$ cat src/rtl/glogic_pkg.sv
// Shared types for the pipelined bitwise logic unit: opcode width and opcode enum.
package glogic_pkg;

  localparam int OP_W = 3;

  typedef enum logic [OP_W-1:0] {
    OP_AND   = 3'd0,
    OP_OR    = 3'd1,
    OP_XOR   = 3'd2,
    OP_NAND  = 3'd3,
    OP_NOR   = 3'd4,
    OP_XNOR  = 3'd5,
    OP_NOTA  = 3'd6,
    OP_PASSA = 3'd7
  } op_e;

endpackage

$ cat src/rtl/glogic_core.sv
// Combinational bitwise logic core: (op, a, b) -> (y, zr, ng), flags taken from the result.
module glogic_core
  import glogic_pkg::*;
#(
  parameter int WIDTH = 16
) (
  input  op_e              op,
  input  logic [WIDTH-1:0] a,
  input  logic [WIDTH-1:0] b,
  output logic [WIDTH-1:0] y,
  output logic             zr,
  output logic             ng
);

  // NOTE: y gets a default before the case so no path leaves it unassigned and no latch is inferred.
  always_comb begin
    y = '0;
    case (op)
      OP_AND:   y = a & b;
      OP_OR:    y = a | b;
      OP_XOR:   y = a ^ b;
      OP_NAND:  y = ~(a & b);
      OP_NOR:   y = ~(a | b);
      OP_XNOR:  y = ~(a ^ b);
      OP_NOTA:  y = ~a;
      OP_PASSA: y = a;
      default:  y = '0;
    endcase
  end

  assign zr = (y == '0);
  assign ng = y[WIDTH-1];

endmodule

$ cat src/rtl/glogic_pipe.sv
// Two-stage valid/ready pipeline around glogic_core; stage 1 holds operands, stage 2 holds result and flags.
module glogic_pipe
  import glogic_pkg::*;
#(
  parameter int WIDTH = 16
) (
  input  logic             clk,
  input  logic             rst_n,
  input  logic             in_valid,
  output logic             in_ready,
  input  op_e              in_op,
  input  logic [WIDTH-1:0] in_a,
  input  logic [WIDTH-1:0] in_b,
  output logic             out_valid,
  input  logic             out_ready,
  output logic [WIDTH-1:0] out_data,
  output logic             out_zr,
  output logic             out_ng
);

  logic             s1_valid;
  op_e              s1_op;
  logic [WIDTH-1:0] s1_a;
  logic [WIDTH-1:0] s1_b;

  logic             s2_valid;
  logic [WIDTH-1:0] s2_data;
  logic             s2_zr;
  logic             s2_ng;

  logic [WIDTH-1:0] core_y;
  logic             core_zr;
  logic             core_ng;

  logic adv1;
  logic adv2;

  // A stage may load when it is empty or its contents leave this cycle.
  assign adv2     = ~s2_valid | out_ready;
  assign adv1     = ~s1_valid | adv2;
  assign in_ready = adv1;

  glogic_core #(.WIDTH(WIDTH)) u_core (
    .op (s1_op),
    .a  (s1_a),
    .b  (s1_b),
    .y  (core_y),
    .zr (core_zr),
    .ng (core_ng)
  );

  // NOTE: sequential state uses non-blocking assignments so every flop samples pre-edge values.
  always_ff @(posedge clk or negedge rst_n) begin
    if (!rst_n) begin
      s1_valid <= 1'b0;
      s2_valid <= 1'b0;
      s2_data  <= '0;
      s2_zr    <= 1'b0;
      s2_ng    <= 1'b0;
    end else begin
      if (adv1) s1_valid <= in_valid;
      if (adv2) s2_valid <= s1_valid;
      if (adv2 && s1_valid) begin
        s2_data <= core_y;
        s2_zr   <= core_zr;
        s2_ng   <= core_ng;
      end
    end
  end

  // NOTE: operand flops carry no reset; they are only observed while s1_valid marks them loaded.
  always_ff @(posedge clk) begin
    if (in_valid && adv1) begin
      s1_op <= in_op;
      s1_a  <= in_a;
      s1_b  <= in_b;
    end
  end

  assign out_valid = s2_valid;
  assign out_data  = s2_data;
  assign out_zr    = s2_zr;
  assign out_ng    = s2_ng;

endmodule

$ cat config.mk
export PLATFORM = asap7
export DESIGN_NAME = glogic_pipe
export DESIGN_NICKNAME = d
export VERILOG_FILES = /design/src/rtl/glogic_pkg.sv /design/src/rtl/glogic_core.sv /design/src/rtl/glogic_pipe.sv
export SDC_FILE = /design/constraint.sdc
export NUM_CORES = 1
export LEC_CHECK = 0
export BUFFER_PORTS_ARGS = -buffer_cell BUFx2_ASAP7_75t_R
export CORE_AREA = 1 1 10 10.2
export CORNER = TC
export CTS_BUF_LIST = BUFx2_ASAP7_75t_R BUFx4_ASAP7_75t_R BUFx8_ASAP7_75t_R
export DETAILED_ROUTE_END_ITERATION = 16
export DIE_AREA = 0 0 11 11.2
export PLACE_DENSITY = 0.87
export SYNTH_ARGS = -nofsm -noshare
export SYNTH_HDL_FRONTEND = slang
export SYNTH_SLANG_ARGS = --single-unit
$ cat constraint.sdc
# times in ps, capacitances in fF
create_clock -name clk -period 570 [get_ports clk]
set_clock_uncertainty 15 [all_clocks]
set_input_delay 85.5 -clock clk [delete_from_list [all_inputs] [get_ports clk]]
set_output_delay 85.5 -clock clk [all_outputs]
set_load 2 [all_outputs]
==> results of run 1 <==
-- where the power goes --
part	leakage (nW)	switching (mW)	internal (mW)	total [mW]
logic	26.0	0.0760	0.0853	0.161
registers	11.6	0.0264	0.137	0.163
clock network	1.06	0.0345	0.0266	0.0611
total	38.7	0.137	0.249	0.386
-- state kept, by name, summed over array words and instances, names as in the netlist --
register	cells
out_data	16
out_valid	1
out_zr	1
s1_a	16
s1_b	16
s1_op	3
s1_valid	1
-- layout make-up --
cell class | instances | share of cell area
clock buffers | 8 | 0.0161
inverters | 50 | 0.0404
multi-input cells | 272 | 0.493
flip-flops and latches | 54 | 0.315
well taps | 66 | 0.0348
tie cells | 19 | 0.0150
repair buffers | 63 | 0.0855
-- worst max-delay path: cells and delay by family (launching register included) --
| kind | cells | cell delay (ps) |
|---|---|---|
| simple gates | 5 | 151 |
| flops | 1 | 127 |
| buf+inv | 1 | 64 |
| compound gates | 1 | 28 |
-- cells in the mapped netlist (all sizes together) --
master     count
NAND2         28
AO221          9
AND2          19
TIEHI          1
OR3            5
INV           50
AO222          5
DFFHQN        35
OA21          28
AOI211         2
AND3          23
AND4           3
OA211         12
OR2            1
AO32           3
BUF           33
OR4           12
MAJ            7
DFFASRHQN     19
AO211          2
AOI21          8
OAI21          5
OAI22          2
AO21          47
NOR2          51
-- per-layer routing --
layer  wire length (um)  vias up
M3                  378      168
M2                  337     1886
M4                   82       24
M1                    -     1481
M7                    0        -
M6                    0        0
M5                   22        0
-- worst paths after layout --
path	start	end	cells after the start
min reg2reg	out_data[15]	out_data[15]	1
max in group asynchronous	rst_n	out_data[3]	1
max reg2reg	s1_op[1]	out_zr	7
max	s1_op[1]	out_zr	7
min	rst_n	out_data[7]	1
min in group clk	out_ready	out_valid	2
-- placed cells by master (no fill, tap or decap), types with 2 or more instances in the layout --
cell type / instances
MAJx2: 7
OR3x1: 5
BUFx2: 63
AO21x1: 47
AO222x2: 5
AOI211x1: 2
DFFASRHQNx1: 19
AOI21x1: 8
AO211x2: 2
DFFHQNx1: 34
OR4x1: 12
BUFx8: 3
OAI22x1: 2
NAND2x1: 27
INVx1: 48
AO32x1: 2
BUFx3: 4
AND2x2: 18
AND3x1: 23
AO221x1: 9
AND4x1: 3
NOR2x1: 51
OA211x2: 12
OAI21x1: 5
TIEHIx1: 19
OA21x2: 28
-- cells by family (layout without fill, tap and decap cells) --
family,after synthesis,after routing,synth area share
flops,54,54,0.350
other cells,1,19,0.000879
fa+ha+maj,7,7,0.0185
simple gates,142,142,0.256
buf+inv,83,121,0.102
compound gates,123,123,0.272
==> reports/qor.csv, run 1 <==
metric,value,unit
fillCellCount,470,
fin_area,55.2,um^2
yosysWarnings,1,
critPathKind,flip-flop to flip-flop,
fin_crit,403,ps
drt_iter0_drc,131,
cts_tree,built,
critPathSlowestCell,DFFHQNx2,
dieHeight,11.2,um
setup_violations,0,
final-seq-area,17.4,um^2
drtAntennaViolNets,0,
slew_violations,0,
portBuffers,58,
clk_path_buf_depth,2,
cap_viol_max_count,0,
ys_types,32,
cp-end-kind,flip-flop,
leakage,38.7,nW
timing.critical_path.mode_cell,AND4x1,
status,completed,
p_total,386,uW
netlist.top_cell.by_area,DFFHQNx1,
ys_seq_area_frac,0.350,
vdd_ir_drop_max,0.00191,V
worst_pin_slew,163,ps
cts.root.buffer_cell,BUFx2,
ioPinCount,59,
antenna_cells,0,
placed_cells,524,
crit_path_max_fanout,33,
gp_congestion,0.549,
synth_area_leaders,"DFFHQNx1, DFFASRHQNx1, NOR2x1",
grt-ovfl-total,0,
grt_max_degree,38,
cp.arrival,431,ps
rsz0062_at_grt,no,
cts_buffers,5,
core_area,79.9,um^2
placed_cell_area,54.4,um^2
yosysTopAreaCellShare,0.205,
final_util,0.692,
avgSynthCellArea,0.121,um^2
hold_slack,11.3,ps
hold_class,input port to asynchronous set/reset pin,
cts_hold_buf,0,
rrSetupSlack,167,ps
start_kind,flip-flop,
insertion_delay,60,ps
pre_cts_slack,178,ps
hold_viol,0,
power_density,6990,nW/um^2
grt_pass1_vias,3271,
start_util,0.623,
fin_setup_tns,0,ps
nNetsFinal,504,
fp.dieArea,123,um^2
area_delta_synth_final,11.0,%
slowest_delay,127,ps
dr.pass1.iters,4,
gr-usage-m2,0.198,
grt_pass1_wl,1.39,mm
clk_pin_slew_worst_paths,49,ps
fmax,2.48,GHz
dpl.hpwl,609,um
synthCells,410,
cts_resized,0,
netlist_area,49.8,um^2
remaining_drc_errors,0,
final_cells,532,
slew_headroom,0.491,
drive_above_1_share,0.322,
num_rows,33,
ys_ff_latch,54,
htree_levels,2,
busiest_layer,M2,
groute.usage.overall,0.0833,
required,598,ps
numClockSinks,54,
multi_input_area,27.2,um^2
m4_usage,0.0328,
wire_per_inst,1.54,um
die_w,11,um
drt_wl_total,820,um
crit_chain,"INVx3, AND3x1, OR4x1, AND4x1, AND4x1, AND4x1, AO32x2",
min_period_over_period,0.707,
m3_usage,0.157,
vias_per_cell,6.69,
num_vias,3559,
cts_setup_buffers,0,
layout_setup_ws,167,ps
No activity file was read; power rests on OpenSTA's default activity.
==> run 2: changes to the inputs <==
--- a/config.mk
+++ b/config.mk
@@ -6,12 +6,12 @@
 export NUM_CORES = 1
 export LEC_CHECK = 0
 export BUFFER_PORTS_ARGS = -buffer_cell BUFx2_ASAP7_75t_R
-export CORE_AREA = 1 1 10 10.2
+export CORE_AREA = 1 1 10.8 11
 export CORNER = TC
 export CTS_BUF_LIST = BUFx2_ASAP7_75t_R BUFx4_ASAP7_75t_R BUFx8_ASAP7_75t_R
 export DETAILED_ROUTE_END_ITERATION = 16
-export DIE_AREA = 0 0 11 11.2
-export PLACE_DENSITY = 0.87
+export DIE_AREA = 0 0 11.8 12
+export PLACE_DENSITY = 0.79
 export SYNTH_ARGS = -nofsm -noshare
 export SYNTH_HDL_FRONTEND = slang
 export SYNTH_SLANG_ARGS = --single-unit
==> constraint.sdc (replaced) <==
# times in ps, capacitances in fF
create_clock -name clk -period 330 [get_ports clk]
set_clock_uncertainty 15 [all_clocks]
set_input_delay 49.5 -clock clk [delete_from_list [all_inputs] [get_ports clk]]
set_output_delay 49.5 -clock clk [all_outputs]
set_load 2 [all_outputs]
==> run 2 against run 1 <==
Compared with the run above: final cell count grew 13%; register-to-register slack lost 160 ps; largest cell class unchanged; hold slack lost 8.6 ps; via count grew 6.4%; global-route usage shrank 0.50 points; worst setup slack lost 160 ps; count of clock-buffer cells in the layout shrank 3; routed wire length grew 11%; largest power group is now combinational cells; utilization shrank 5.6 points.
==> reports/qor.csv, run 2 (synthesized netlist as in run 1, its figures left out) <==
metric,value,unit
slew_headroom,0.748,
min-delay-start,in_a[1],
grt_max_degree,41,
wire_per_inst,1.52,um
remaining_drc_errors,0,
status,completed,
groute.usage.overall,0.0783,
hold_viol,0,
cp.arrival,354,ps
fin_area,60.3,um^2
start_kind,flip-flop,
cts_buffers,5,
critPathSlowestCell,DFFHQNx2,
dr.pass1.iters,4,
setup_violations,0,
hold_slack,2.68,ps
p_int,422,uW
final_common_cell,BUFx2,
final_util,0.635,
slew_violations,0,
power_density,11100,nW/um^2
m2_length,376,um
num_vias,3788,
clk_path_buf_depth,2,
grt_pass1_wl,1.50,mm
leakage,43.7,nW
nNetsFinal,569,
gp_congestion,0.524,
drt_iter0_drc,91,
whs_endpoint,s1_a[1],
layout_setup_ws,4.39,ps
top_layer,M5,
cp_top_family,simple AND/OR/NAND/NOR gates,
dr_wl_m4,84,um
drive_above_1_share,0.403,
path_buf_inv,0,
rrSetupSlack,4,ps
combPwrFrac,0.461,
die_w,11.8,um
fmax,3.07,GHz
numClockSinks,54,
area_delta_synth_final,21.3,%
hold_class,input port to flip-flop,
vdd_ir_drop_max,0.00376,V
ioPinCount,59,
r2r.worst_path.cells,7,
critPathKind,flip-flop to flip-flop,
seqPwrFrac,0.418,
cts.root.buffer_cell,BUFx2,
dpl.hpwl,661,um
final-seq-area,17.4,um^2
grt-ovfl-total,0,
drtAntennaViolNets,0,
htree_levels,2,
p_sw_frac,0.368,
clkPwrFrac,0.121,
placed_cell_area,55.6,um^2
reg2reg_from,s1_op[1],
antenna_cells,0,
crit_path_max_fanout,8,
fillCellCount,552,
cts_tree,built,
final_cells,603,
grt_pass1_vias,3427,
min_period_over_period,0.987,
crit_chain,"NAND2x1, AO32x1, AO211x2, AND4x1, AND4x1, AND4x1, AO32x2",
multi_input_area,27.2,um^2
pre_cts_slack,5.13,ps
placed_cells,541,
m3_wirelength,425,um
r2r_end,out_zr,
insertion_delay,60,ps
vias_per_cell,6.28,
num_rows,36,
power_switching,246,uW
clk_pin_slew_worst_paths,49,ps
mostFrequentLayoutCells,"BUFx2, NOR2x1, INVx1, AO21x1, DFFHQNx1",
slowest_delay,95,ps
drt_wl_total,914,um
portBuffers,58,
dieHeight,12,um
whs_path_depth,3,
cap_viol_max_count,0,
core_area,95.0,um^2
start_util,0.524,
rsz0062_at_grt,yes,
timing.critical_path.mode_cell,AND4x1,
worst_pin_slew,80.6,ps
fin_crit,326,ps
required,358,ps
fp.dieArea,142,um^2
cp-end-kind,flip-flop,
==> run 2: worst max path at each step <==
stage / start / end / slack (ps) / depth (start not counted)
2_1_floorplan: s1_op[0] / out_zr / 23 / 7
3_3_place_gp: s1_op[2] / out_zr / 9 / 8
3_5_place_dp: s1_op[2] / out_zr / 5 / 8
4_1_cts: s1_op[1] / out_zr / 0.2 / 8
5_1_grt: s1_op[1] / out_zr / -1 / 7
6_report: s1_op[1] / out_zr / 4 / 7
==> run 2: power by group through the flow <==
stage	logic (mW)	registers, mW	clock network [mW]
final	0.308	0.279	0.0805
after detailed placement	0.292	0.287	0
after floorplan	0.256	0.276	0
after global routing	0.323	0.283	0.0875
after global placement	0.288	0.285	0
after CTS	0.302	0.279	0.0827
==> run 2: area by class of cell <==
cell class / count / area share
inverter: 50 / 0.0372
clock inverter: 3 / 0.00338
clock buffer: 5 / 0.00604
timing repair buffer: 128 / 0.165
tap: 72 / 0.0348
tie: 19 / 0.0138
multi-input combinational: 272 / 0.451
sequential: 54 / 0.289
==> run 2: tightest hold or removal path, stage by stage <==
cell and delay, ps:
BUFx2 15, BUFx2 17, AO21x1 19
==> run 2: metrics by stage <==
| step | TNS, ps | total power [mW] |
|---|---|---|
| after floorplan | 0 | 0.532 |
| after global placement | 0 | 0.573 |
| after detailed placement | 0 | 0.579 |
| after CTS | 0 | 0.664 |
| after global routing | -1.49 | 0.693 |
| final | 0 | 0.668 |
==> run 2: routing by layer <==
metal,GRT usage,up-vias
M6,0,0
M4,0.0269,26
M3,0.146,176
M7,0,-
M2,0.190,1975
M5,0.0223,0
M1,-,1611
==> run 2: what timing repair did <==
item                                    CTS  global route
endpoints found under the setup margin    1             1
endpoints found under the hold margin    56             7
gates cloned                              1             0
pin swaps                                 0             7
hold buffers                             41             7
setup buffers                             1             4
gates resized for setup                   1             5
==> run 3: changes to the inputs <==
--- a/config.mk
+++ b/config.mk
@@ -11,7 +11,8 @@
 export CTS_BUF_LIST = BUFx2_ASAP7_75t_R BUFx4_ASAP7_75t_R BUFx8_ASAP7_75t_R
 export DETAILED_ROUTE_END_ITERATION = 16
 export DIE_AREA = 0 0 11.8 12
-export PLACE_DENSITY = 0.79
+export PLACE_DENSITY_LB_ADDON = 0.15
+export SETUP_SLACK_MARGIN = 20.0
 export SYNTH_ARGS = -nofsm -noshare
 export SYNTH_HDL_FRONTEND = slang
 export SYNTH_SLANG_ARGS = --single-unit
==> run 3 against run 2 <==
Compared with the run above: sequential share of layout area decreased by 0.46 points; utilization increased by 1.1 points; combinational power increased by 1%; first-iteration DRC count increased by 37%; count of clock-buffer cells in the layout increased by 1; sequential power about the same; sequential cell count unchanged; global-route usage increased by 0.30 points.
==> reports/qor.csv, run 3 (synthesized netlist as in run 1, its figures left out) <==
metric,value,unit
cts_buffers,5,
core_area,95.0,um^2
cp.arrival,354,ps
grt-ovfl-total,0,
crit_path_max_fanout,5,
start_util,0.524,
status,completed,
crit_chain,"BUFx6f, NAND2x2, AO32x1, AO211x2, AND4x1, AND4x1, AND4x1, AO32x2",
rsz0062_at_grt,yes,
cts.root.buffer_cell,BUFx2,
die_w,11.8,um
gp_congestion,0.533,
path_depth,8,
required,359,ps
dpl.hpwl,668,um
busiest_layer,M2,
num_vias,3864,
whs_endpoint,s1_b[5],
hold_viol,0,
nNetsFinal,577,
final_cells,611,
grt_pass1_vias,3429,
final_util,0.646,
drtAntennaViolNets,0,
whs_path_depth,3,
r2r.worst_path.cells,8,
cts_tree,built,
start_kind,flip-flop,
htree_levels,2,
placed_cells,542,
path_buf_inv,1,
leakage,45.0,nW
clk_path_buf_depth,2,
fin_crit,325,ps
cp-end-kind,flip-flop,
drt_wl_total,934,um
worst_pin_slew,79.7,ps
dieHeight,12,um
r2r_end,out_zr,
portBuffers,58,
antenna_cells,0,
drt_iter0_drc,125,
gr-usage-m2,0.199,
timing.critical_path.mode_cell,AND4x1,
min_period_over_period,0.984,
drive_above_1_share,0.419,
fmax,3.08,GHz
slowest_delay,80,ps
cp_top_family,simple AND/OR/NAND/NOR gates,
final_common_cell,BUFx2,
vias_per_cell,6.32,
grt_pass1_wl,1.55,mm
remaining_drc_errors,0,
slew_violations,0,
reg2reg_from,s1_op[1],
numClockSinks,54,
fp.dieArea,142,um^2
setup_violations,0,
min-delay-start,in_b[5],
critPathKind,flip-flop to flip-flop,
rrSetupSlack,5,ps
m3_usage,0.149,
num_rows,36,
dr.pass1.iters,4,
hold_class,input port to flip-flop,
m4_usage,0.0292,
groute.usage.overall,0.0813,
area_delta_synth_final,23.3,%
wire_per_inst,1.53,um
fin_setup_tns,0,ps
insertion_delay,61,ps
power_density,11100,nW/um^2
critPathSlowestCell,DFFHQNx2,
cap_viol_max_count,0,
slew_headroom,0.751,
ioPinCount,59,
grt_max_degree,38,
vdd_ir_drop_max,0.00331,V
mostFrequentLayoutCells,"BUFx2, NOR2x1, INVx1, AO21x1, DFFHQNx1",
clk_pin_slew_worst_paths,48,ps
==> run 3: layout make-up <==
class,instances,area [um^2]
inverters,50,2.23
clock buffers,6,0.539
multi-input cells,272,27.3
well taps,72,2.10
fillers,525,33.6
clock inverters,2,0.117
tie cells,19,0.831
repair buffers,136,10.8
flip-flops and latches,54,17.4
==> run 3: through the flow <==
step	total power [mW]	area, um^2	hold slack, ps	setup slack [ps]
final	0.679	61.4	2.99	5.36
after detailed placement	0.581	55.9	44.1	0.151
after global routing	0.706	61.4	0.0909	-4.42
after global placement	0.578	55.9	43.1	3.99
after CTS	0.677	60.1	0.841	5.74
after floorplan	0.532	50.5	13.3	23.4
==> run 3: worst min-delay path, stage by stage <==
cell	delay [ps]
BUFx2	15
BUFx2	17
AO21x1	19
==> run 3: per-layer routing <==
metal | vias to the layer above | routed length, um
M7 | - | 0
M6 | 0 | 0
M5 | 0 | 25
M4 | 24 | 79
M3 | 154 | 434
M2 | 2059 | 394
M1 | 1627 | -
==> run 3: how the worst max path moves through the flow <==
stage / to / slack, ps / startpoint
after floorplan: out_zr / 23 / s1_op[0]
after global placement: out_zr / 4 / s1_op[1]
after detailed placement: out_zr / 0.2 / s1_op[1]
after CTS: out_zr / 6 / s1_op[1]
after global routing: out_zr / -4 / s1_op[1]
final: out_zr / 5 / s1_op[1]
==> run 3: report_power, final <==
group          internal [mW]  switching, mW  total (mW)
registers              0.237         0.0427       0.279
logic                  0.169          0.143       0.312
clock network         0.0273         0.0607      0.0880
==> run 3: what timing repair did <==
item	CTS	global route
gates resized for setup	6	1
setup buffers	3	1
setup endpoints to repair	6	3
endpoints found under the hold margin	56	16
hold buffers	41	16
pin swaps	7	0
